### config.mk
export PLATFORM = ihp-sg13g2
export DESIGN_NAME = fast_bconv_pipe
export DESIGN_NICKNAME = d
export VERILOG_FILES = /design/src/rtl/rns_pkg.sv /design/src/rtl/mod_mul_reg.sv /design/src/rtl/fast_bconv_pipe.sv
export SDC_FILE = /design/constraint.sdc
export NUM_CORES = 1
export LEC_CHECK = 0
export ABC_AREA = 1
export BUFFER_PORTS_ARGS = -buffer_cell sg13g2_buf_2
export CORE_MARGIN = 22
export CORE_UTILIZATION = 25
export DETAILED_ROUTE_END_ITERATION = 16
export SKIP_LAST_GASP = 1
export SYNTH_ARGS = -nofsm -noshare
export SYNTH_HDL_FRONTEND = slang
export SYNTH_HIERARCHICAL = 1
export SYNTH_SLANG_ARGS = --single-unit
### constraint.sdc
create_clock -name clk -period 13.55 [get_ports clk]
set_clock_uncertainty 0.1 [all_clocks]
set_input_delay 2.0325 -clock clk [delete_from_list [all_inputs] [get_ports clk]]
set_output_delay 2.0325 -clock clk [all_outputs]
set_load 0.05 [all_outputs]
### src/rtl/rns_pkg.sv
// Shared RNS types and a helper that multiplies two residues modulo m.
package rns_pkg;

    localparam int RNS_W = 8;

    typedef logic [RNS_W-1:0] rns_residue_t;

    // The product is formed at double width, so operands may exceed m
    function automatic rns_residue_t mod_mulred(input rns_residue_t a,
                                                input rns_residue_t b,
                                                input rns_residue_t m);
        logic [2*RNS_W-1:0] prod;
        prod = {{RNS_W{1'b0}}, a} * {{RNS_W{1'b0}}, b};
        return rns_residue_t'(prod % {{RNS_W{1'b0}}, m});
    endfunction

endpackage

### src/rtl/mod_mul_reg.sv
// One registered modular multiply, p <= (a*b) mod M, advancing only when en is high.
module mod_mul_reg
    import rns_pkg::*;
#(
    parameter rns_residue_t M = 8'd1
) (
    input  logic         clk,
    input  logic         rst_n,
    input  logic         en,
    input  rns_residue_t a,
    input  rns_residue_t b,
    output rns_residue_t p
);

    always_ff @(posedge clk or negedge rst_n) begin
        if (!rst_n) begin
            p <= '0;
        end else if (en) begin
            p <= mod_mulred(a, b, M);
        end
    end

endmodule

### src/rtl/fast_bconv_pipe.sv
// Streaming Fast-BConv from basis {qi} to basis {bj}: three stages, one sample per cycle,
// with a per-sample tag and a bypass mode that forwards xj mod bj through the same pipeline.
module fast_bconv_pipe
    import rns_pkg::*;
#(
    parameter int           IN_BASIS_LEN  = 3,
    parameter int           OUT_BASIS_LEN = 2,
    parameter int           TAG_W         = 8,
    parameter rns_residue_t IN_BASIS  [IN_BASIS_LEN]  = '{8'd5, 8'd7, 8'd11},
    parameter rns_residue_t OUT_BASIS [OUT_BASIS_LEN] = '{8'd13, 8'd17},
    parameter rns_residue_t ZiLUT     [IN_BASIS_LEN]  = '{8'd3, 8'd6, 8'd6},
    parameter rns_residue_t YMODB     [OUT_BASIS_LEN][IN_BASIS_LEN] =
        '{'{8'd12, 8'd3, 8'd9}, '{8'd9, 8'd4, 8'd1}}
) (
    input  logic                                 clk,
    input  logic                                 rst_n,
    input  logic                                 in_valid,
    output logic                                 in_ready,
    input  logic                                 in_bypass,
    input  logic [TAG_W-1:0]                     in_tag,
    input  rns_residue_t [IN_BASIS_LEN-1:0]      input_RNSint,
    output logic                                 out_valid,
    input  logic                                 out_ready,
    output logic [TAG_W-1:0]                     out_tag,
    output rns_residue_t [OUT_BASIS_LEN-1:0]     output_RNSint
);

    localparam int SUM_W = RNS_W + $clog2(IN_BASIS_LEN);
    localparam bit BYPASS_OK = (IN_BASIS_LEN >= OUT_BASIS_LEN);

    function automatic bit moduli_nonzero();
        bit ok;
        ok = 1'b1;
        for (int i = 0; i < IN_BASIS_LEN; i++) if (IN_BASIS[i] == '0) ok = 1'b0;
        for (int j = 0; j < OUT_BASIS_LEN; j++) if (OUT_BASIS[j] == '0) ok = 1'b0;
        return ok;
    endfunction

    localparam bit MODULI_OK = moduli_nonzero();

    // Handshake: a transfer happens on any edge where valid && ready on that side. All stages
    // share one enable, so the pipeline moves as a whole unless the output is held.
    logic en;
    assign en       = !out_valid || out_ready;
    assign in_ready = en;

    logic             s1_valid, s2_valid, s1_bypass, s2_bypass;
    logic [TAG_W-1:0] s1_tag, s2_tag;
    rns_residue_t     raw_in [OUT_BASIS_LEN];
    rns_residue_t     s1_raw [OUT_BASIS_LEN];
    rns_residue_t     s2_raw [OUT_BASIS_LEN];
    rns_residue_t     s1_a   [IN_BASIS_LEN];
    rns_residue_t     s2_p   [OUT_BASIS_LEN][IN_BASIS_LEN];
    logic [SUM_W-1:0] sum    [OUT_BASIS_LEN];
    rns_residue_t     c_next [OUT_BASIS_LEN];

    for (genvar j = 0; j < OUT_BASIS_LEN; j++) begin : g_raw
        if (j < IN_BASIS_LEN) begin : g_lane
            assign raw_in[j] = input_RNSint[j];
        end else begin : g_none
            assign raw_in[j] = '0;
        end
    end

    for (genvar i = 0; i < IN_BASIS_LEN; i++) begin : g_s1
        mod_mul_reg #(.M(IN_BASIS[i])) u_mul (
            .clk   (clk),
            .rst_n (rst_n),
            .en    (en),
            .a     (input_RNSint[i]),
            .b     (ZiLUT[i]),
            .p     (s1_a[i])
        );
    end

    for (genvar j = 0; j < OUT_BASIS_LEN; j++) begin : g_s2_out
        for (genvar i = 0; i < IN_BASIS_LEN; i++) begin : g_s2_in
            mod_mul_reg #(.M(OUT_BASIS[j])) u_mul (
                .clk   (clk),
                .rst_n (rst_n),
                .en    (en),
                .a     (s1_a[i]),
                .b     (YMODB[j][i]),
                .p     (s2_p[j][i])
            );
        end
    end

    // Each term is already < bj, so SUM_W bits hold the whole sum before the final reduction
    always_comb begin
        for (int j = 0; j < OUT_BASIS_LEN; j++) begin
            sum[j] = '0;
            for (int i = 0; i < IN_BASIS_LEN; i++) begin
                sum[j] = sum[j] + SUM_W'(s2_p[j][i]);
            end
            c_next[j] = s2_bypass ? mod_mulred(s2_raw[j], rns_residue_t'(1), OUT_BASIS[j])
                                  : rns_residue_t'(sum[j] % SUM_W'(OUT_BASIS[j]));
        end
    end

    always_ff @(posedge clk or negedge rst_n) begin
        if (!rst_n) begin
            s1_valid  <= 1'b0;
            s2_valid  <= 1'b0;
            out_valid <= 1'b0;
            s1_bypass <= 1'b0;
            s2_bypass <= 1'b0;
            s1_tag    <= '0;
            s2_tag    <= '0;
            out_tag   <= '0;
            for (int j = 0; j < OUT_BASIS_LEN; j++) begin
                s1_raw[j]        <= '0;
                s2_raw[j]        <= '0;
                output_RNSint[j] <= '0;
            end
        end else if (en) begin
            s1_valid  <= in_valid;
            s2_valid  <= s1_valid;
            out_valid <= s2_valid;
            s1_bypass <= in_bypass;
            s2_bypass <= s1_bypass;
            s1_tag    <= in_tag;
            s2_tag    <= s1_tag;
            out_tag   <= s2_tag;
            for (int j = 0; j < OUT_BASIS_LEN; j++) begin
                s1_raw[j]        <= raw_in[j];
                s2_raw[j]        <= s1_raw[j];
                output_RNSint[j] <= c_next[j];
            end
        end
    end

    always_ff @(posedge clk) begin
        assert (MODULI_OK) else $error("fast_bconv_pipe: a basis modulus is zero");
        if (rst_n && en && in_valid && in_bypass) begin
            assert (BYPASS_OK) else $error("fast_bconv_pipe: bypass needs IN_BASIS_LEN >= OUT_BASIS_LEN");
        end
    end

endmodule

### ihp-sg13g2_excerpts/config.mk
# Excerpt of ihp-sg13g2/config.mk
# The design's config.mk overrides what is set with ?=.
export DONT_USE_CELLS += \
sg13g2_lgcp_1 \
sg13g2_sighold \
sg13g2_slgcp_1 \
sg13g2_dfrbp_2
export MIN_ROUTING_LAYER    ?= Metal2
export MAX_ROUTING_LAYER    ?= Metal5
### ihp-sg13g2_excerpts/tech.lef
# Excerpt of ihp-sg13g2/lef/sg13g2_tech.lef
LAYER Metal1
  TYPE ROUTING ;
  DIRECTION HORIZONTAL ;
  PITCH 0.42 ;
  WIDTH 0.16 ;
END Metal1
LAYER Metal2
  TYPE ROUTING ;
  DIRECTION VERTICAL ;
  PITCH 0.48 ;
  WIDTH 0.20 ;
END Metal2
LAYER Metal3
  TYPE ROUTING ;
  DIRECTION HORIZONTAL ;
  PITCH 0.42 ;
  WIDTH 0.20 ;
END Metal3
LAYER Metal4
  TYPE ROUTING ;
  DIRECTION VERTICAL ;
  PITCH 0.48 ;
  WIDTH 0.20 ;
END Metal4
LAYER Metal5
  TYPE ROUTING ;
  DIRECTION HORIZONTAL ;
  PITCH 0.42 ;
  WIDTH 0.20 ;
END Metal5
# Excerpt of ihp-sg13g2/lef/sg13g2_stdcell.lef
SITE CoreSite
  CLASS CORE ;
  SIZE 0.48 BY 3.78 ;
END CoreSite
### ihp-sg13g2_excerpts/setRC.tcl
# Excerpt of ihp-sg13g2/setRC.tcl
# Resistance in kohm and capacitance in pF, per um of wire. Final timing uses extracted values instead.
set_layer_rc -layer Metal2 -resistance 2.53519E-03 -capacitance 1.69121E-04
set_layer_rc -layer Metal3 -resistance 1.54329E-03 -capacitance 1.82832E-04
set_layer_rc -layer Metal4 -resistance 6.31424E-04 -capacitance 1.66454E-04
set_layer_rc -layer Metal5 -resistance 6.84051E-04 -capacitance 8.57431E-05
set_wire_rc -signal -resistance 2.07259E-03 -capacitance 1.73072E-04
set_wire_rc -clock -resistance 2.48603E-03 -capacitance 1.44812E-04
### ihp-sg13g2_excerpts/cells.lib
/* Excerpt of the cell library that the flow read, with its values unchanged. It holds, for a
   selection of cell families, the type with the most total area after synthesis of the first run.
   Some cells of the worst setup path after layout of the first run are included. Delay tables are
   given for some arcs of that path. The other tables are samples, cut to their first index points.
   Everything else is left out. */
/* ihp-sg13g2/lib/sg13g2_stdcell_typ_1p20V_25C.lib */
library (sg13g2_stdcell_typ_1p20V_25C) {
  delay_model : table_lookup;
  capacitive_load_unit (1,pf);
  leakage_power_unit : "1pW";
  time_unit : "1ns";
  voltage_unit : "1V";
  nom_temperature : 25;
  nom_voltage : 1.2;
  operating_conditions (sg13g2_stdcell_typ_1p20V_25C) {
    process : 1;
    temperature : 25;
    voltage : 1.2;
  }
  power_lut_template (POWER_7x7ds1) {
    variable_1 : input_transition_time;
    variable_2 : total_output_net_capacitance;
  }
  lu_table_template (TIMING_DELAY_7x7ds1) {
    variable_1 : input_net_transition;
    variable_2 : total_output_net_capacitance;
  }
  cell (sg13g2_a21oi_1) {
    area : 9.072;
    pin (Y) {
      direction : "output";
      function : "!((A1*A2)+B1)";
      timing () {
        related_pin : "A1";
        timing_sense : negative_unate;
        timing_type : combinational;
        cell_rise (TIMING_DELAY_7x7ds1) {
          index_1 ("0.0186, 0.0966, 0.174, 0.3294, 0.6408, 1.263, 2.5074");
          index_2 ("0.001, 0.0234, 0.039, 0.0648, 0.108, 0.18, 0.3");
          values ( \
            "0.0469102, 0.178703, 0.268736, 0.417645, 0.666346, 1.08112, 1.77306", \
            "0.0726478, 0.211162, 0.301619, 0.450773, 0.700058, 1.11469, 1.80719", \
            "0.0867366, 0.238452, 0.33006, 0.479457, 0.728737, 1.14493, 1.8359", \
            "0.104241, 0.286579, 0.384197, 0.536899, 0.787412, 1.20277, 1.8944", \
            "0.123357, 0.362764, 0.476565, 0.644055, 0.90416, 1.32262, 2.015", \
            "0.142695, 0.469674, 0.613915, 0.814119, 1.10644, 1.5496, 2.25152", \
            "0.167298, 0.610371, 0.806202, 1.06678, 1.42268, 1.93598, 2.69387" \
          );
        }
      }
    }
    pin (A1) {
      direction : "input";
      capacitance : 0.00301392;
    }
    pin (A2) {
      direction : "input";
      capacitance : 0.00304949;
    }
    pin (B1) {
      direction : "input";
      capacitance : 0.00287829;
    }
  }
  cell (sg13g2_dfrbpq_1) {
    area : 48.9888;
    cell_leakage_power : 510.516;
    pin (Q) {
      direction : "output";
      function : "IQ";
    }
    pin (CLK) {
      direction : "input";
      capacitance : 0.00276968;
    }
    pin (D) {
      direction : "input";
      capacitance : 0.00141962;
    }
    pin (RESET_B) {
      direction : "input";
      capacitance : 0.00508666;
    }
    ff (IQ,IQN) {
      clear : "RESET_B'";
      clocked_on : "CLK";
      next_state : "D";
    }
  }
  cell (sg13g2_inv_1) {
    area : 5.4432;
    cell_leakage_power : 63.0032;
    pin (Y) {
      direction : "output";
      function : "!(A)";
    }
    pin (A) {
      direction : "input";
      capacitance : 0.00286745;
    }
  }
  cell (sg13g2_nand2_1) {
    area : 7.2576;
    cell_leakage_power : 81.2456;
    pin (Y) {
      direction : "output";
      function : "!(A*B)";
      internal_power () {
        related_pin : "B";
        rise_power (POWER_7x7ds1) {
          index_1 ("0.0186, 0.0966");
          index_2 ("0.001, 0.0234");
          values ( \
            "0.00191815, 0.00206323", \
            "0.00176814, 0.00192937" \
          );
        }
      }
    }
    pin (A) {
      direction : "input";
      capacitance : 0.00288593;
    }
    pin (B) {
      direction : "input";
      capacitance : 0.00297812;
    }
  }
  cell (sg13g2_nand3_1) {
    area : 9.072;
    pin (Y) {
      direction : "output";
      function : "!(A*B*C)";
      timing () {
        related_pin : "C";
        timing_sense : negative_unate;
        timing_type : combinational;
        cell_fall (TIMING_DELAY_7x7ds1) {
          index_1 ("0.0186, 0.0966, 0.174, 0.3294, 0.6408, 1.263, 2.5074");
          index_2 ("0.001, 0.0234, 0.039, 0.0648, 0.108, 0.18, 0.3");
          values ( \
            "0.0571511, 0.192513, 0.285443, 0.439264, 0.696317, 1.12471, 1.839", \
            "0.0828929, 0.223763, 0.317191, 0.471129, 0.728545, 1.15743, 1.87152", \
            "0.099889, 0.250183, 0.344842, 0.499122, 0.756678, 1.18554, 1.8998", \
            "0.123249, 0.295429, 0.395541, 0.55316, 0.811579, 1.24064, 1.95658", \
            "0.153729, 0.37037, 0.482429, 0.65214, 0.919915, 1.35218, 2.06685", \
            "0.191117, 0.4857, 0.621321, 0.817591, 1.11162, 1.56554, 2.29138", \
            "0.248953, 0.650458, 0.832689, 1.07665, 1.42319, 1.93123, 2.70611" \
          );
        }
      }
    }
    pin (A) {
      direction : "input";
      capacitance : 0.00287977;
    }
    pin (B) {
      direction : "input";
      capacitance : 0.00300949;
    }
    pin (C) {
      direction : "input";
      capacitance : 0.00297917;
    }
  }
  cell (sg13g2_nor2_1) {
    area : 7.2576;
    cell_leakage_power : 82.9235;
    pin (Y) {
      direction : "output";
      function : "!(A+B)";
    }
    pin (A) {
      direction : "input";
      capacitance : 0.00304068;
    }
    pin (B) {
      direction : "input";
      capacitance : 0.00291906;
    }
  }
  cell (sg13g2_xnor2_1) {
    area : 14.5152;
    cell_leakage_power : 194.767;
    pin (Y) {
      direction : "output";
      function : "!(A^B)";
      timing () {
        related_pin : "B";
        timing_sense : non_unate;
        timing_type : combinational;
        cell_rise (TIMING_DELAY_7x7ds1) {
          index_1 ("0.0186, 0.0966, 0.174, 0.3294, 0.6408, 1.263, 2.5074");
          index_2 ("0.001, 0.0234, 0.039, 0.0648, 0.108, 0.18, 0.3");
          values ( \
            "0.04714, 0.18021, 0.270233, 0.418857, 0.667403, 1.08137, 1.77114", \
            "0.0754391, 0.216223, 0.306536, 0.455278, 0.70431, 1.11826, 1.80917", \
            "0.0931871, 0.250497, 0.341779, 0.490536, 0.739384, 1.15429, 1.84316", \
            "0.117208, 0.310498, 0.410206, 0.56315, 0.812356, 1.22616, 1.91621", \
            "0.149833, 0.402467, 0.524303, 0.697577, 0.959387, 1.37655, 2.06584", \
            "0.191337, 0.52849, 0.685582, 0.903255, 1.20989, 1.66133, 2.36013", \
            "0.243792, 0.692733, 0.905899, 1.19166, 1.58563, 2.13011, 2.91259" \
          );
        }
      }
    }
    pin (A) {
      direction : "input";
      capacitance : 0.00562179;
    }
    pin (B) {
      direction : "input";
      capacitance : 0.00508831;
    }
  }
}
* The excerpt's cells in the synthesized netlist of the first run
** Cells by type
- nand2_1 :: count 1731, area of all instances 12562.9 um^2
- xnor2_1 :: count 477, area of all instances 6923.8 um^2
- nand3_1 :: count 680, area of all instances 6169.0 um^2
- dfrbpq_1 :: count 107, area of all instances 5241.8 um^2
- inv_1 :: count 783, area of all instances 4262.0 um^2
- nor2_1 :: count 388, area of all instances 2815.9 um^2
- a21oi_1 :: count 308, area of all instances 2794.2 um^2
- types not in the excerpt (33) :: count 2219, area of all instances 26018.6 um^2
- total :: count 6693, area of all instances 66788.2 um^2

* Slew, load and delay along the final worst setup path of the first run
With extracted wires. A load is pins plus wire; the timer also models wire resistance, so a delay can differ from the table's value at that load.
** Start of the path
- Kind :: input -> register
- Arrival at the input port :: 2.0325 ns
** Arc by arc
- buf_2 :: timing arc A -> X, edges rise -> rise, wire delay to the input 0.0000 ns, input transition 0.0001 ns, load capacitance 0.0467 pF, arc delay 0.1160 ns
- nand2_1 :: timing arc B -> Y, edges rise -> fall, wire delay to the input 0.0016 ns, input transition 0.1020 ns, load capacitance 0.0174 pF, arc delay 0.1387 ns
- inv_1 :: timing arc A -> Y, edges fall -> rise, wire delay to the input 0.0002 ns, input transition 0.1144 ns, load capacitance 0.0081 pF, arc delay 0.0715 ns
- nand2_1 :: timing arc B -> Y, edges rise -> fall, wire delay to the input 0.0000 ns, input transition 0.0563 ns, load capacitance 0.0042 pF, arc delay 0.0610 ns
- nand3_1 :: timing arc A -> Y, edges fall -> rise, wire delay to the input 0.0000 ns, input transition 0.0384 ns, load capacitance 0.0112 pF, arc delay 0.0630 ns
- nand3_1 :: timing arc C -> Y, edges rise -> fall, wire delay to the input 0.0001 ns, input transition 0.0595 ns, load capacitance 0.0179 pF, arc delay 0.1748 ns
- nand3_1 :: timing arc B -> Y, edges fall -> rise, wire delay to the input 0.0001 ns, input transition 0.1725 ns, load capacitance 0.0125 pF, arc delay 0.1227 ns
- nand3_1 :: timing arc B -> Y, edges rise -> fall, wire delay to the input 0.0001 ns, input transition 0.0920 ns, load capacitance 0.0074 pF, arc delay 0.1188 ns
- a21oi_1 :: timing arc A1 -> Y, edges fall -> rise, wire delay to the input 0.0000 ns, input transition 0.0881 ns, load capacitance 0.0076 pF, arc delay 0.1104 ns
- a21oi_1 :: timing arc B1 -> Y, edges rise -> fall, wire delay to the input 0.0001 ns, input transition 0.0921 ns, load capacitance 0.0110 pF, arc delay 0.0763 ns
- o21ai_1 :: timing arc A1 -> Y, edges fall -> rise, wire delay to the input 0.0001 ns, input transition 0.0841 ns, load capacitance 0.0100 pF, arc delay 0.1550 ns
- nand2_1 :: timing arc A -> Y, edges rise -> fall, wire delay to the input 0.0001 ns, input transition 0.1320 ns, load capacitance 0.0062 pF, arc delay 0.0871 ns
- [48 not listed]
- nand2_2 :: timing arc A -> Y, edges rise -> fall, wire delay to the input 0.0001 ns, input transition 0.0622 ns, load capacitance 0.0107 pF, arc delay 0.0632 ns
- nand2_1 :: timing arc A -> Y, edges fall -> rise, wire delay to the input 0.0001 ns, input transition 0.0698 ns, load capacitance 0.0072 pF, arc delay 0.0581 ns
- nand2_2 :: timing arc A -> Y, edges rise -> fall, wire delay to the input 0.0001 ns, input transition 0.0500 ns, load capacitance 0.0142 pF, arc delay 0.0676 ns
- nand2_2 :: timing arc A -> Y, edges fall -> rise, wire delay to the input 0.0002 ns, input transition 0.0573 ns, load capacitance 0.0105 pF, arc delay 0.0458 ns
- nand2_2 :: timing arc A -> Y, edges rise -> fall, wire delay to the input 0.0001 ns, input transition 0.0511 ns, load capacitance 0.0126 pF, arc delay 0.0641 ns
- nand2_2 :: timing arc A -> Y, edges fall -> rise, wire delay to the input 0.0001 ns, input transition 0.0558 ns, load capacitance 0.0150 pF, arc delay 0.0529 ns
- nand2_1 :: timing arc A -> Y, edges rise -> fall, wire delay to the input 0.0002 ns, input transition 0.0628 ns, load capacitance 0.0066 pF, arc delay 0.0692 ns
- xnor2_1 :: timing arc B -> Y, edges fall -> rise, wire delay to the input 0.0001 ns, input transition 0.0548 ns, load capacitance 0.0085 pF, arc delay 0.1061 ns
- nand2_1 :: timing arc A -> Y, edges rise -> fall, wire delay to the input 0.0001 ns, input transition 0.1007 ns, load capacitance 0.0078 pF, arc delay 0.0882 ns
- a21oi_1 :: timing arc A1 -> Y, edges fall -> rise, wire delay to the input 0.0000 ns, input transition 0.0670 ns, load capacitance 0.0036 pF, arc delay 0.0789 ns
- a21oi_1 :: timing arc B1 -> Y, edges rise -> fall, wire delay to the input 0.0000 ns, input transition 0.0602 ns, load capacitance 0.0050 pF, arc delay 0.0455 ns
- o21ai_1 :: timing arc A2 -> Y, edges fall -> rise, wire delay to the input 0.0000 ns, input transition 0.0542 ns, load capacitance 0.0031 pF, arc delay 0.0871 ns
** At the end point
- Arrival time :: 7.4579 ns
- Data required time :: 13.5535 ns
- Slack :: 6.0956 ns

==> results summary, run 1 <==
The clock-pin slew of the registers on the worst-case setup and hold paths is ~0.03 ns. For this run, design rule violations remaining after detail routing come to 0. The I/O pin count came out at 63. In the post-synthesis netlist, the cell with the most instances is nand2_1. The cell that appears most often on the critical path is nand2_2. The routed design could run at a clock period as short as 7.45 ns.

Global routing finished with a remaining overflow of 0. The max-fanout violation count was 1. STA classifies the critical path startpoint as an input port.

The layout cell share with drive strength beyond 1 came out at 0.124. The final hold violation count came out at 0. In the post-synthesis netlist, the biggest area contributors are nand2_1, xnor2_1, nand2_2. The number of nets with antenna violations after routing is 0. For this run, the top clock speed supported by timing is 134 MHz. TritonCTS built the clock tree. The minimum setup slack in the final design is about 6.1 ns. The first global-routing pass estimated 188000 um of wire. The routability congestion estimate is approximately 0.46. For this floorplan the total number of well-tap instances is 0. The number of vias after detailed routing is 37.1k. The clock latency on the worst-skew pair is between 0.2 and 0.25 ns. Timing analysis after detailed placement gives a worst setup slack of 5.92 ns. The sequential cell area fraction in the yosys report came out at 0.0785.

The mean post-synth cell area is around 10 um2. The post-cts repair resize count is 0. Entering global routing, the biggest net connects 17 pins. The width of the die came out at 561 um. The total clock sinks is between 100 and 150. The run finished, with violations left. The via count of the first global-routing pass is approximately 36k.

By count the netlist is led by nand2_1, inv_1, nand3_1. The total instance count after detailed placement came out at about 6.7k. Setup total negative slack on the finished layout was measured at 0 ns.

The final reports fail on fanout limit. On the critical path, the stage with the largest delay is an instance of nand3_1. The H-tree level count is 4. The port buffer count is between 50 and 60. The number of storage elements in the synthesis netlist is approximately 110. After detailed routing, the Metal3 layer carries about 44000 um of wire.

Counting every instance in the synthesized netlist gives between 6k and 7k. The count of placed standard cells in the final layout, fillers left out came out at roughly 6.7k. The number of pins exceeding their max-slew limit in the final report came out at 0. The arrival time at the worst endpoint came out at ~7.5 ns. On the final layout, the worst hold slack is around 0.19 ns. The vertical extent of the die is between 500 and 600 um.

At the pin with the least slew margin, the transition time is ~0.32 ns. The wire length on Metal4 is approximately 2600 um. Wires add up to between 100000 and 150000 um. The share of synthesized area in the top cell type comes to 0.188. The area growth from synthesis to layout came out at -1.18%. The half-perimeter wire length of the detailed placement result came out at 93900 um. Before antenna repair, the detailed router went through 5 iterations. Setup repair after global routing left no endpoint under its margin. The global-route usage over all layers came out at 0.0440. The worst slew margin relative to its limit came out at 0.872. Post-CTS timing repair inserted 0 buffers for setup. After filler insertion, the fill cell instance count of the layout stands at approximately 19k. Dividing the detail-routed via count by the number of cells gives ~5.5.

The core region is about 270000 um2. The final net count is about 6.8k. The longest clock path from root to sink contains 2 buffers. The number of buffers inserted by hold repair at cts is 0. The initial antenna violation count came out at 0. The cell taking the most area after synthesis is nand2_1. The peak per-stage delay on the critical path is 0.17 ns. The post-synth design cell area came out at around 67000 um2. The site row count is ~140. The worst hold path belongs to the class flip-flop to flip-flop. The root buffer cell chosen for the clock tree is buf_16. The primary flip-flop cell chosen by synthesis mapping is dfrbpq_1.

After the first detailed-routing iteration, the DRC count stood at 1541. The ratio of final minimum period to clock period is 0.550. The wire length on Metal2 is 62000 um. The initial cell density of the core came out at 0.252. The total inserted antenna cells is 0.

After detailed routing, the average wire length per cell comes to about 16 um. The number of buffers inserted during clock tree synthesis came out at 17. Yosys printed 12 warnings. The critical path capture point type is a flip-flop. The worst path required time came out at between 10 and 15 ns. The top fanout value on the critical path came out at 8. In this run, distinct cell masters in the synthesized netlist total 40.

The critical path is of the input port to flip-flop type. The count of maximum capacitance violations came out at 0. The number of endpoints failing setup at the final stage is 0. The highest layer touched by signal routing is Metal4. The area enclosed by the die boundary is 315000 um2.
[per-stage QoR]
stage	instance area (um2)	util
finish	66000	0.249
CTS	66000	0.249
detailed placement	65200	0.246
global route	66000	0.249
floorplan	67500	-
global placement	65200	0.246
[critical path, delay by kind of cell]
kind	cells	cell delay, ns
xor gates and xnor gates	3	0.39
buffers and inverters	4	0.30
AOI/OAI and AO/OA	7	0.63
and+or+nand+nor	58	4.06
[layout by cell type, fill, tap and decap left out, types with 62 or more instances in the layout]
cell         n
o21ai_1    147
dfrbpq_1   107
nand3_1    680
inv_1      788
nand2_2    611
and2_1     108
nand2b_1   189
nor2_1     388
xnor2_1    477
nand2_1   1731
buf_1       77
tielo       98
xor2_1     368
nand4_1     62
a21oi_1    308
nor2b_1    145
[cell type report]
class / instances / area, um2 / area share
Multi-Input combinational cell: 5549 / 53500 / 0.811
Sequential cell: 107 / 5240 / 0.0794
Timing Repair Buffer: 132 / 1060 / 0.0160
Clock buffer: 17 / 771 / 0.0117
Clock inverter: 5 / 27.2 / 0.000412
Inverter: 819 / 4530 / 0.0686
Tie cell: 114 / 827 / 0.0125
[per-layer routing]
metal | global-route usage | up-vias
Metal2 | 0.111 | 15700
Metal1 | - | 20800
Metal3 | 0.0688 | 622
Metal4 | 0.000198 | 0
Metal5 | 0 | -
[final timing paths]
kind | end | from | slack, ns | depth (start not counted)
worst max-delay path | g_s1[2].u_mul/p[2] | input_RNSint[19] | 6.10 | 72
worst min-delay path | out_tag[7] | out_tag[7] | 0.19 | 2
worst max register to register | g_s2_out[0].g_s2_in[0].u_mul/p[1] | g_s1[0].u_mul/p[2] | 9.34 | 39
worst min register to register | out_tag[7] | out_tag[7] | 0.19 | 2
max in group asynchronous | s1_tag[6] | rst_n | 10.32 | 5
min in group asynchronous | s1_raw[10] | rst_n | 1.93 | 1
[cells by family after synthesis]
kind of cell / after synthesis / synth area share
xor gates and xnor gates: 845 / 0.184
AOI/OAI and AO/OA: 567 / 0.0825
other: 11 / 0.00120
muxes: 50 / 0.0136
DFF: 107 / 0.0785
and+or+nand+nor: 4087 / 0.522
buffers and inverters: 1026 / 0.119
[state kept, by name, summed over array words and instances (netlist names)]
| name | count |
|---|---|
| g_s1.u_mul/p | 10 |
| g_s2_out.g_s2_in.u_mul/p | 27 |
| out_tag | 8 |
| out_valid | 1 |
| output_RNSint | 9 |
| s1_bypass | 1 |
| s1_raw | 16 |
| s1_tag | 8 |
| s1_valid | 1 |
| s2_bypass | 1 |
| s2_raw | 16 |
| s2_tag | 8 |
| s2_valid | 1 |
Power of run 1 is left out: the tool's default activity adds up to more than one toggle a clock period on the data nets, which glitch-free logic cannot reach.
==> inputs of run 2 (changes only) <==
==> constraint.sdc (replaced) <==
create_clock -name clk -period 7.35 [get_ports clk]
set_clock_uncertainty 0.1 [all_clocks]
set_input_delay 1.1025 -clock clk [delete_from_list [all_inputs] [get_ports clk]]
set_output_delay 1.1025 -clock clk [all_outputs]
set_load 0.05 [all_outputs]
==> run 2 against run 1 <==
Effect of this change: the flow still finishes with violations (fanout limit); register-to-register slack worse by 6.3 ns; worst setup slack worse by 5.3 ns; critical path type unchanged; first-iteration DRC count is 6.2% higher.
==> results summary, run 2 (synthesis results as in run 1) <==
The run finished, with violations left. The checks that failed: fanout limit. The initial antenna violation count is 0 (unchanged).

The peak per-stage delay on the critical path came out at 0.18 ns (about the same). The peak clock frequency supported by timing came out at approximately 150 MHz. The area occupied by multi-input gates came out at 53500 um2 (unchanged). The post-route cell area is 66000 um2 (unchanged). The number of endpoints failing setup at the final stage is 0 (unchanged). Leaving out fill and tap cells, the most frequent cell in the layout is nand2_1.

The number of buffers inserted by hold repair at cts came out at 0 (unchanged). The arrival time at the worst endpoint is 6.53 ns (-0.93 ns). The wire length on Metal2 came out at 61500 um (-0.83%).

The global-route usage over all layers is 0.0442 (+0.000133). The worst slew margin relative to its limit came out at 0.873 (about the same). After layout, the minimum clock period comes to 6.52 ns. The clock latency on the worst-skew pair is 0.24 ns (about the same). The total inserted antenna cells is 0 (unchanged). TritonCTS built the clock tree. The port buffer count is 55 (unchanged). The wire length of the first global-routing pass is 188000 um (about the same). The ratio of final minimum period to clock period is 0.887. The final cell utilization of the core came out at 0.249 (unchanged).

The mean routed wirelength per cell is 16.2 um (+0.31%). The cell type with the highest occurrence count on the critical path is nand2_2. The overall routed net length is 109000 um (+0.31%). The worst setup slack before clock tree synthesis came out at 0.627 ns (-5.30 ns).

Setup repair after global routing left no endpoint under its margin. The maximum clock path buffer count came out at 2 (unchanged). The final routed DRC violation total is 0 (unchanged).

The vertical extent of the die is 561 um (unchanged). The remaining global-route overflow came to 0 (unchanged). The worst path required time is 7.36 ns (-6.19 ns). The number of DRC violations after detailed-routing iteration 0 came out at 1637 (+6.2%). The number of nets with antenna violations after routing is 0 (unchanged). The critical path capture point type is a flip-flop. The count of buffers added by post-CTS timing repair for setup came to 0 (unchanged). The footprint of the flip-flops and latches came out at 5240 um2 (unchanged). The site row count is 136 (unchanged). The largest registers in the layout are g_s2_out.g_s2_in.u_mul/p x27, s1_raw x16, s2_raw x16. The max-fanout violation count is 1 (unchanged). The placed cell area is 65200 um2 (unchanged). The routability congestion estimate is 0.458 (unchanged). The count of maximum capacitance violations was 0 (unchanged). The number of pins exceeding their max-slew limit in the final report came out at 0 (unchanged).

The setup path with the least slack is of type input port to flip-flop. The post-cts repair resize count came out at 0 (unchanged). The wire length on Metal4 came out at 3040 um (+16%). The area of the core came out at 266000 um2 (unchanged). The final hold violation count is 0 (unchanged). The top fanout value on the critical path came to 8 (unchanged). Leaving out fill and tap cells, the most frequent cells in the layout are nand2_1, inv_1, nand3_1.

The largest individual stage delay along the critical path comes from the cell nand3_1. The via count of the first global-routing pass is 36.1k (+0.27%). The number of vias after detailed routing is 37.1k (+0.051%). The filler cell count in the final layout came to 19.0k (-0.14%). The actual slew at the worst max-slew pin is 0.319 ns (-0.00214 ns).

The number of buffers inserted during clock tree synthesis was 17 (unchanged). The final net count came out at 6777 (unchanged). The number of flip-flops in the largest register is 27 (unchanged). The half-perimeter wire length of the detailed placement result is 93900 um (about the same). The accumulated negative setup slack was 0 ns (unchanged). The type of element launching the critical path is an input port.

The clock-pin slew of the registers on the worst-case setup and hold paths is 0.03 ns (about the same). The I/O pin count is 63 (unchanged). In this run the clock root is driven by a buf_16.

The pin count of the biggest net entering global routing came to 17 (unchanged). More flip-flops sit in one register than any other, and that register is g_s2_out.g_s2_in.u_mul/p. The path type of the worst min-delay path is flip-flop to flip-flop.

The total clock sinks came out at 107 (unchanged). The width of the die came to 561 um (unchanged). The area enclosed by the die boundary is 315000 um2 (unchanged).

The minimum setup slack in the final design is 0.830 ns (-5.27 ns). The number of vias per cell after detailed routing is 5.51 (about the same). The detailed-routing iteration count for the pre-antenna-repair pass was 5 (unchanged). The length of routed Metal3 wiring was 44600 um (+0.94%). The inserted tap cell count came to 0 (unchanged).

The area growth from synthesis to layout came out at -1.18% (unchanged). The layout cell share with drive strength beyond 1 came out at 0.124 (unchanged). The H-tree level count came out at 4 (unchanged). The initial cell density of the core is 0.252 (unchanged).
-- run 2: cell counts in the layout (fill, tap and decap cells not counted) --
No cell type changed its count.
-- run 2: cell type report --
cell class / instances / area share
repair buffers: 132 / 0.0160
tie cells: 114 / 0.0125
clock buffers: 17 / 0.0117
multi-input cells: 5549 / 0.811
clock inverters: 5 / 0.000412
inverters: 819 / 0.0686
flip-flops and latches: 107 / 0.0794
-- run 2: stage by stage --
| step | std cells | hold WS (ns) |
|---|---|---|
| global placement | 6721 | 0.182 |
| CTS | 6743 | 0.193 |
| detailed placement | 6721 | 0.185 |
| floorplan | 6796 | 0.165 |
| global route | 6743 | 0.201 |
| finish | 6743 | 0.189 |
-- run 2: final timing paths --
| kind | slack (ns) | to | cells after the start | start |
|---|---|---|---|---|
| setup / recovery | 0.83 | g_s1[2].u_mul/p[0] | 73 | input_RNSint[19] |
| max in group asynchronous | 5.05 | s2_tag[6] | 5 | rst_n |
| min in group asynchronous | 1.00 | s2_raw[9] | 1 | rst_n |
| setup reg to reg | 3.08 | g_s2_out[0].g_s2_in[0].u_mul/p[1] | 42 | g_s1[0].u_mul/p[2] |
| hold / removal | 0.19 | s2_tag[7] | 2 | s2_tag[7] |
| hold reg to reg | 0.19 | s2_tag[7] | 2 | s2_tag[7] |
-- run 2: critical path: cells and delay by family --
kind / cells / cell delay (ns)
AOI/OAI and AO/OA: 5 / 0.47
and+or+nand+nor: 59 / 4.13
buffers and inverters: 5 / 0.35
xor gates and xnor gates: 4 / 0.45
-- run 2: metal layers --
layer,share of wire,track usage,up-vias
Metal5,0.00021,0,-
Metal4,0.028,0.000382,3
Metal3,0.41,0.0692,651
Metal2,0.56,0.111,15700
Metal1,-,-,20800
Power of run 2 is left out for the same reason.
==> inputs of run 3 (changes only) <==
==> constraint.sdc (replaced) <==
create_clock -name clk -period 8.1 [get_ports clk]
set_clock_uncertainty 0.1 [all_clocks]
set_input_delay 1.215 -clock clk [delete_from_list [all_inputs] [get_ports clk]]
set_output_delay 1.215 -clock clk [all_outputs]
set_load 0.05 [all_outputs]
==> run 3 against run 2 <==
Effect of this change: the flow still finishes with violations (fanout limit); utilization unchanged; register-to-register slack better by 0.73 ns; first-iteration DRC count down 7.0%; critical endpoint unchanged; highest routed layer is now Metal4.
==> results summary, run 3 (synthesis results as in run 1) <==
The cell type with the highest occurrence count on the critical path is nand2_2. The half-perimeter wire length of the detailed placement result came to 94200 um (+0.30%). The maximum clock path buffer count came out at 2 (unchanged). The critical path's slowest cell is nand3_1. The worst setup path startpoint is input_RNSint[19]. The initial antenna violation count came out at 0 (unchanged). The H-tree level count is 4 (unchanged). The number of nets with antenna violations after routing came to 0 (unchanged). The I/O pin count was 63 (unchanged). The final worst hold slack is 0.189 ns (-0.0000950 ns). The width of the die came out at 561 um (unchanged). The global-route track usage on Metal2 is 0.112 (+0.00113). The number of vias after detailed routing came out at 37.2k (+0.038%). The length in cells of the worst reg-to-reg path is 43 (+2.4%). The final routed DRC violation total came out at 0 (unchanged). The pin count of the biggest net entering global routing is 17 (unchanged). The number of buffers inserted by hold repair at cts is 0 (unchanged). The actual slew at the worst max-slew pin came out at 0.316 ns (-0.00321 ns). The worst path required time came out at 8.11 ns (+0.75 ns). The number of buffers inserted during clock tree synthesis came out at 17 (unchanged). The number of cells traversed by the worst hold path came to 2 (unchanged). The area of the core is 266000 um2 (unchanged). The startpoint identified for the worst hold timing path is out_tag[7]. For hold timing, the worst endpoint is out_tag[7]. The via count of the first global-routing pass came out at 35.8k (-0.80%). The top cell types in the final layout, fill and taps aside, are nand2_1, inv_1, nand3_1. The arrival time at the worst endpoint is 6.68 ns (+0.15 ns). The accumulated negative setup slack came to 0 ns (unchanged). The Metal3 demand-to-capacity share in global routing is 0.0683 (-0.000965). The area enclosed by the die boundary is 315000 um2 (unchanged). The final critical delay including setup and external delays came out at roughly 6.7 ns. The wire length of the first global-routing pass was 188000 um (about the same). The peak per-stage delay on the critical path is 0.18 ns (about the same). The endpoint identified for the worst register-to-register timing path is g_s2_out[0].g_s2_in[0].u_mul/p[1].

The most common library cell in the layout ignoring fill and taps is nand2_1. The most crowded layer after global routing is Metal2. The global-route usage over all layers came out at 0.0441 (-0.0000471). The mean routed wirelength per cell is 16.3 um (+0.45%). The clock-pin slew of the registers on the worst-case setup and hold paths is 0.03 ns (about the same).

The placed cell area is 65200 um2 (unchanged). The number of vias per cell after detailed routing came to 5.51 (about the same). The worst slew margin relative to its limit came out at 0.874 (+0.00128). The CTS tree is built. The site row count came out at 136 (unchanged).

The detailed-routing iteration count for the pre-antenna-repair pass came out at 5 (unchanged). The post-cts repair resize count came to 0 (unchanged). The post-route cell area is 66000 um2 (unchanged). The checks that failed: fanout limit. The overall routed net length is 110000 um (+0.45%). The max-fanout violation count came out at 1 (unchanged). The layout cell share with drive strength beyond 1 came out at 0.124 (unchanged).

The count of buffers added by post-CTS timing repair for setup is 0 (unchanged). The number of endpoints failing setup at the final stage is 0 (unchanged). The reg-to-reg setup timing slack is 3.81 ns (+0.73 ns).

The total inserted antenna cells is 0 (unchanged). Setup repair after global routing left no endpoint under its margin. The remaining global-route overflow came to 0 (unchanged). The tree is rooted in a buf_16. The number of flip-flops in the largest register is 27 (unchanged).

The count of maximum capacitance violations is 0 (unchanged). The min-delay analysis places its worst path in the category flip-flop to flip-flop. The port buffer count came out at 55 (unchanged). The number of DRC violations after detailed-routing iteration 0 is 1523 (-7.0%). The inserted tap cell count is 0 (unchanged). For this run, the top clock speed supported by timing is about 150 MHz. The run finished, with violations left. The final net count came out at 6777 (unchanged). The register with the most flip-flops is g_s2_out.g_s2_in.u_mul/p.

The clock latency on the worst-skew pair is 0.23 ns (about the same). The area growth from synthesis to layout came out at -1.18% (unchanged). The filler cell count in the final layout is 19.0k (+0.23%).

The top fanout value on the critical path is 8 (unchanged). The ratio of final minimum period to clock period is 0.823. The worst setup path is launched from an input port. The total clock sinks is 107 (unchanged).

The Metal4 global-route usage was 0.000237 (-0.000145). The critical path is of the input port to flip-flop type. The number of pins exceeding their max-slew limit in the final report is 0 (unchanged).

The final hold violation count came to 0 (unchanged). In the final layout, the registers with the most flip-flops are g_s2_out.g_s2_in.u_mul/p x27, s1_raw x16, s2_raw x16. The vertical extent of the die is 561 um (unchanged). The routability congestion estimate is 0.458 (unchanged). STA classifies the critical path endpoint as a flip-flop. The initial cell density of the core was 0.252 (unchanged). In this run the critical register-to-register path is launched from g_s1[0].u_mul/p[2].
## run 3: cell counts in the layout (fill, tap and decap cells not counted)
Identical to the previous run, type by type.
## run 3: layout make-up
type,instances,area (um2),area share
clock inverter,5,27.2,0.000412
clock buffer,17,771,0.0117
multi-input combinational,5549,53500,0.811
sequential,107,5240,0.0794
inverter,819,4530,0.0686
tie,114,827,0.0125
timing repair buffer,132,1060,0.0160
## run 3: routing by layer
metal,vias to the layer above,wire [um]
Metal1,20800,-
Metal2,15700,62100
Metal3,679,44500
Metal4,0,3090
Metal5,-,0
## run 3: how the worst max path moves through the flow
stage | slack (ns) | endpoint | cells after the start
after floorplan | 2.01 | g_s1[2].u_mul/p[0] | 77
after global placement | 1.42 | g_s1[2].u_mul/p[0] | 74
after detailed placement | 1.25 | g_s1[2].u_mul/p[0] | 75
after CTS | 1.54 | g_s1[2].u_mul/p[0] | 75
after global routing | 0.80 | g_s1[2].u_mul/p[0] | 71
final | 1.43 | g_s1[2].u_mul/p[0] | 73
## run 3: worst max-delay path: cells and delay by family
kind,cells,cell delay [ns]
AND/OR/NAND/NOR,63,4.69
buffers and inverters,5,0.37
XOR/XNOR,2,0.23
AO/OA/AOI/OAI,3,0.20
## run 3: per-stage QoR
| step | util | worst slack, ns | cells |
|---|---|---|---|
| floorplan | - | 2.01 | 6796 |
| global placement | 0.246 | 1.42 | 6721 |
| detailed placement | 0.246 | 1.25 | 6721 |
| CTS | 0.249 | 1.54 | 6743 |
| global route | 0.249 | 0.800 | 6743 |
| finish | 0.249 | 1.43 | 6743 |
Power of run 3 is left out for the same reason.
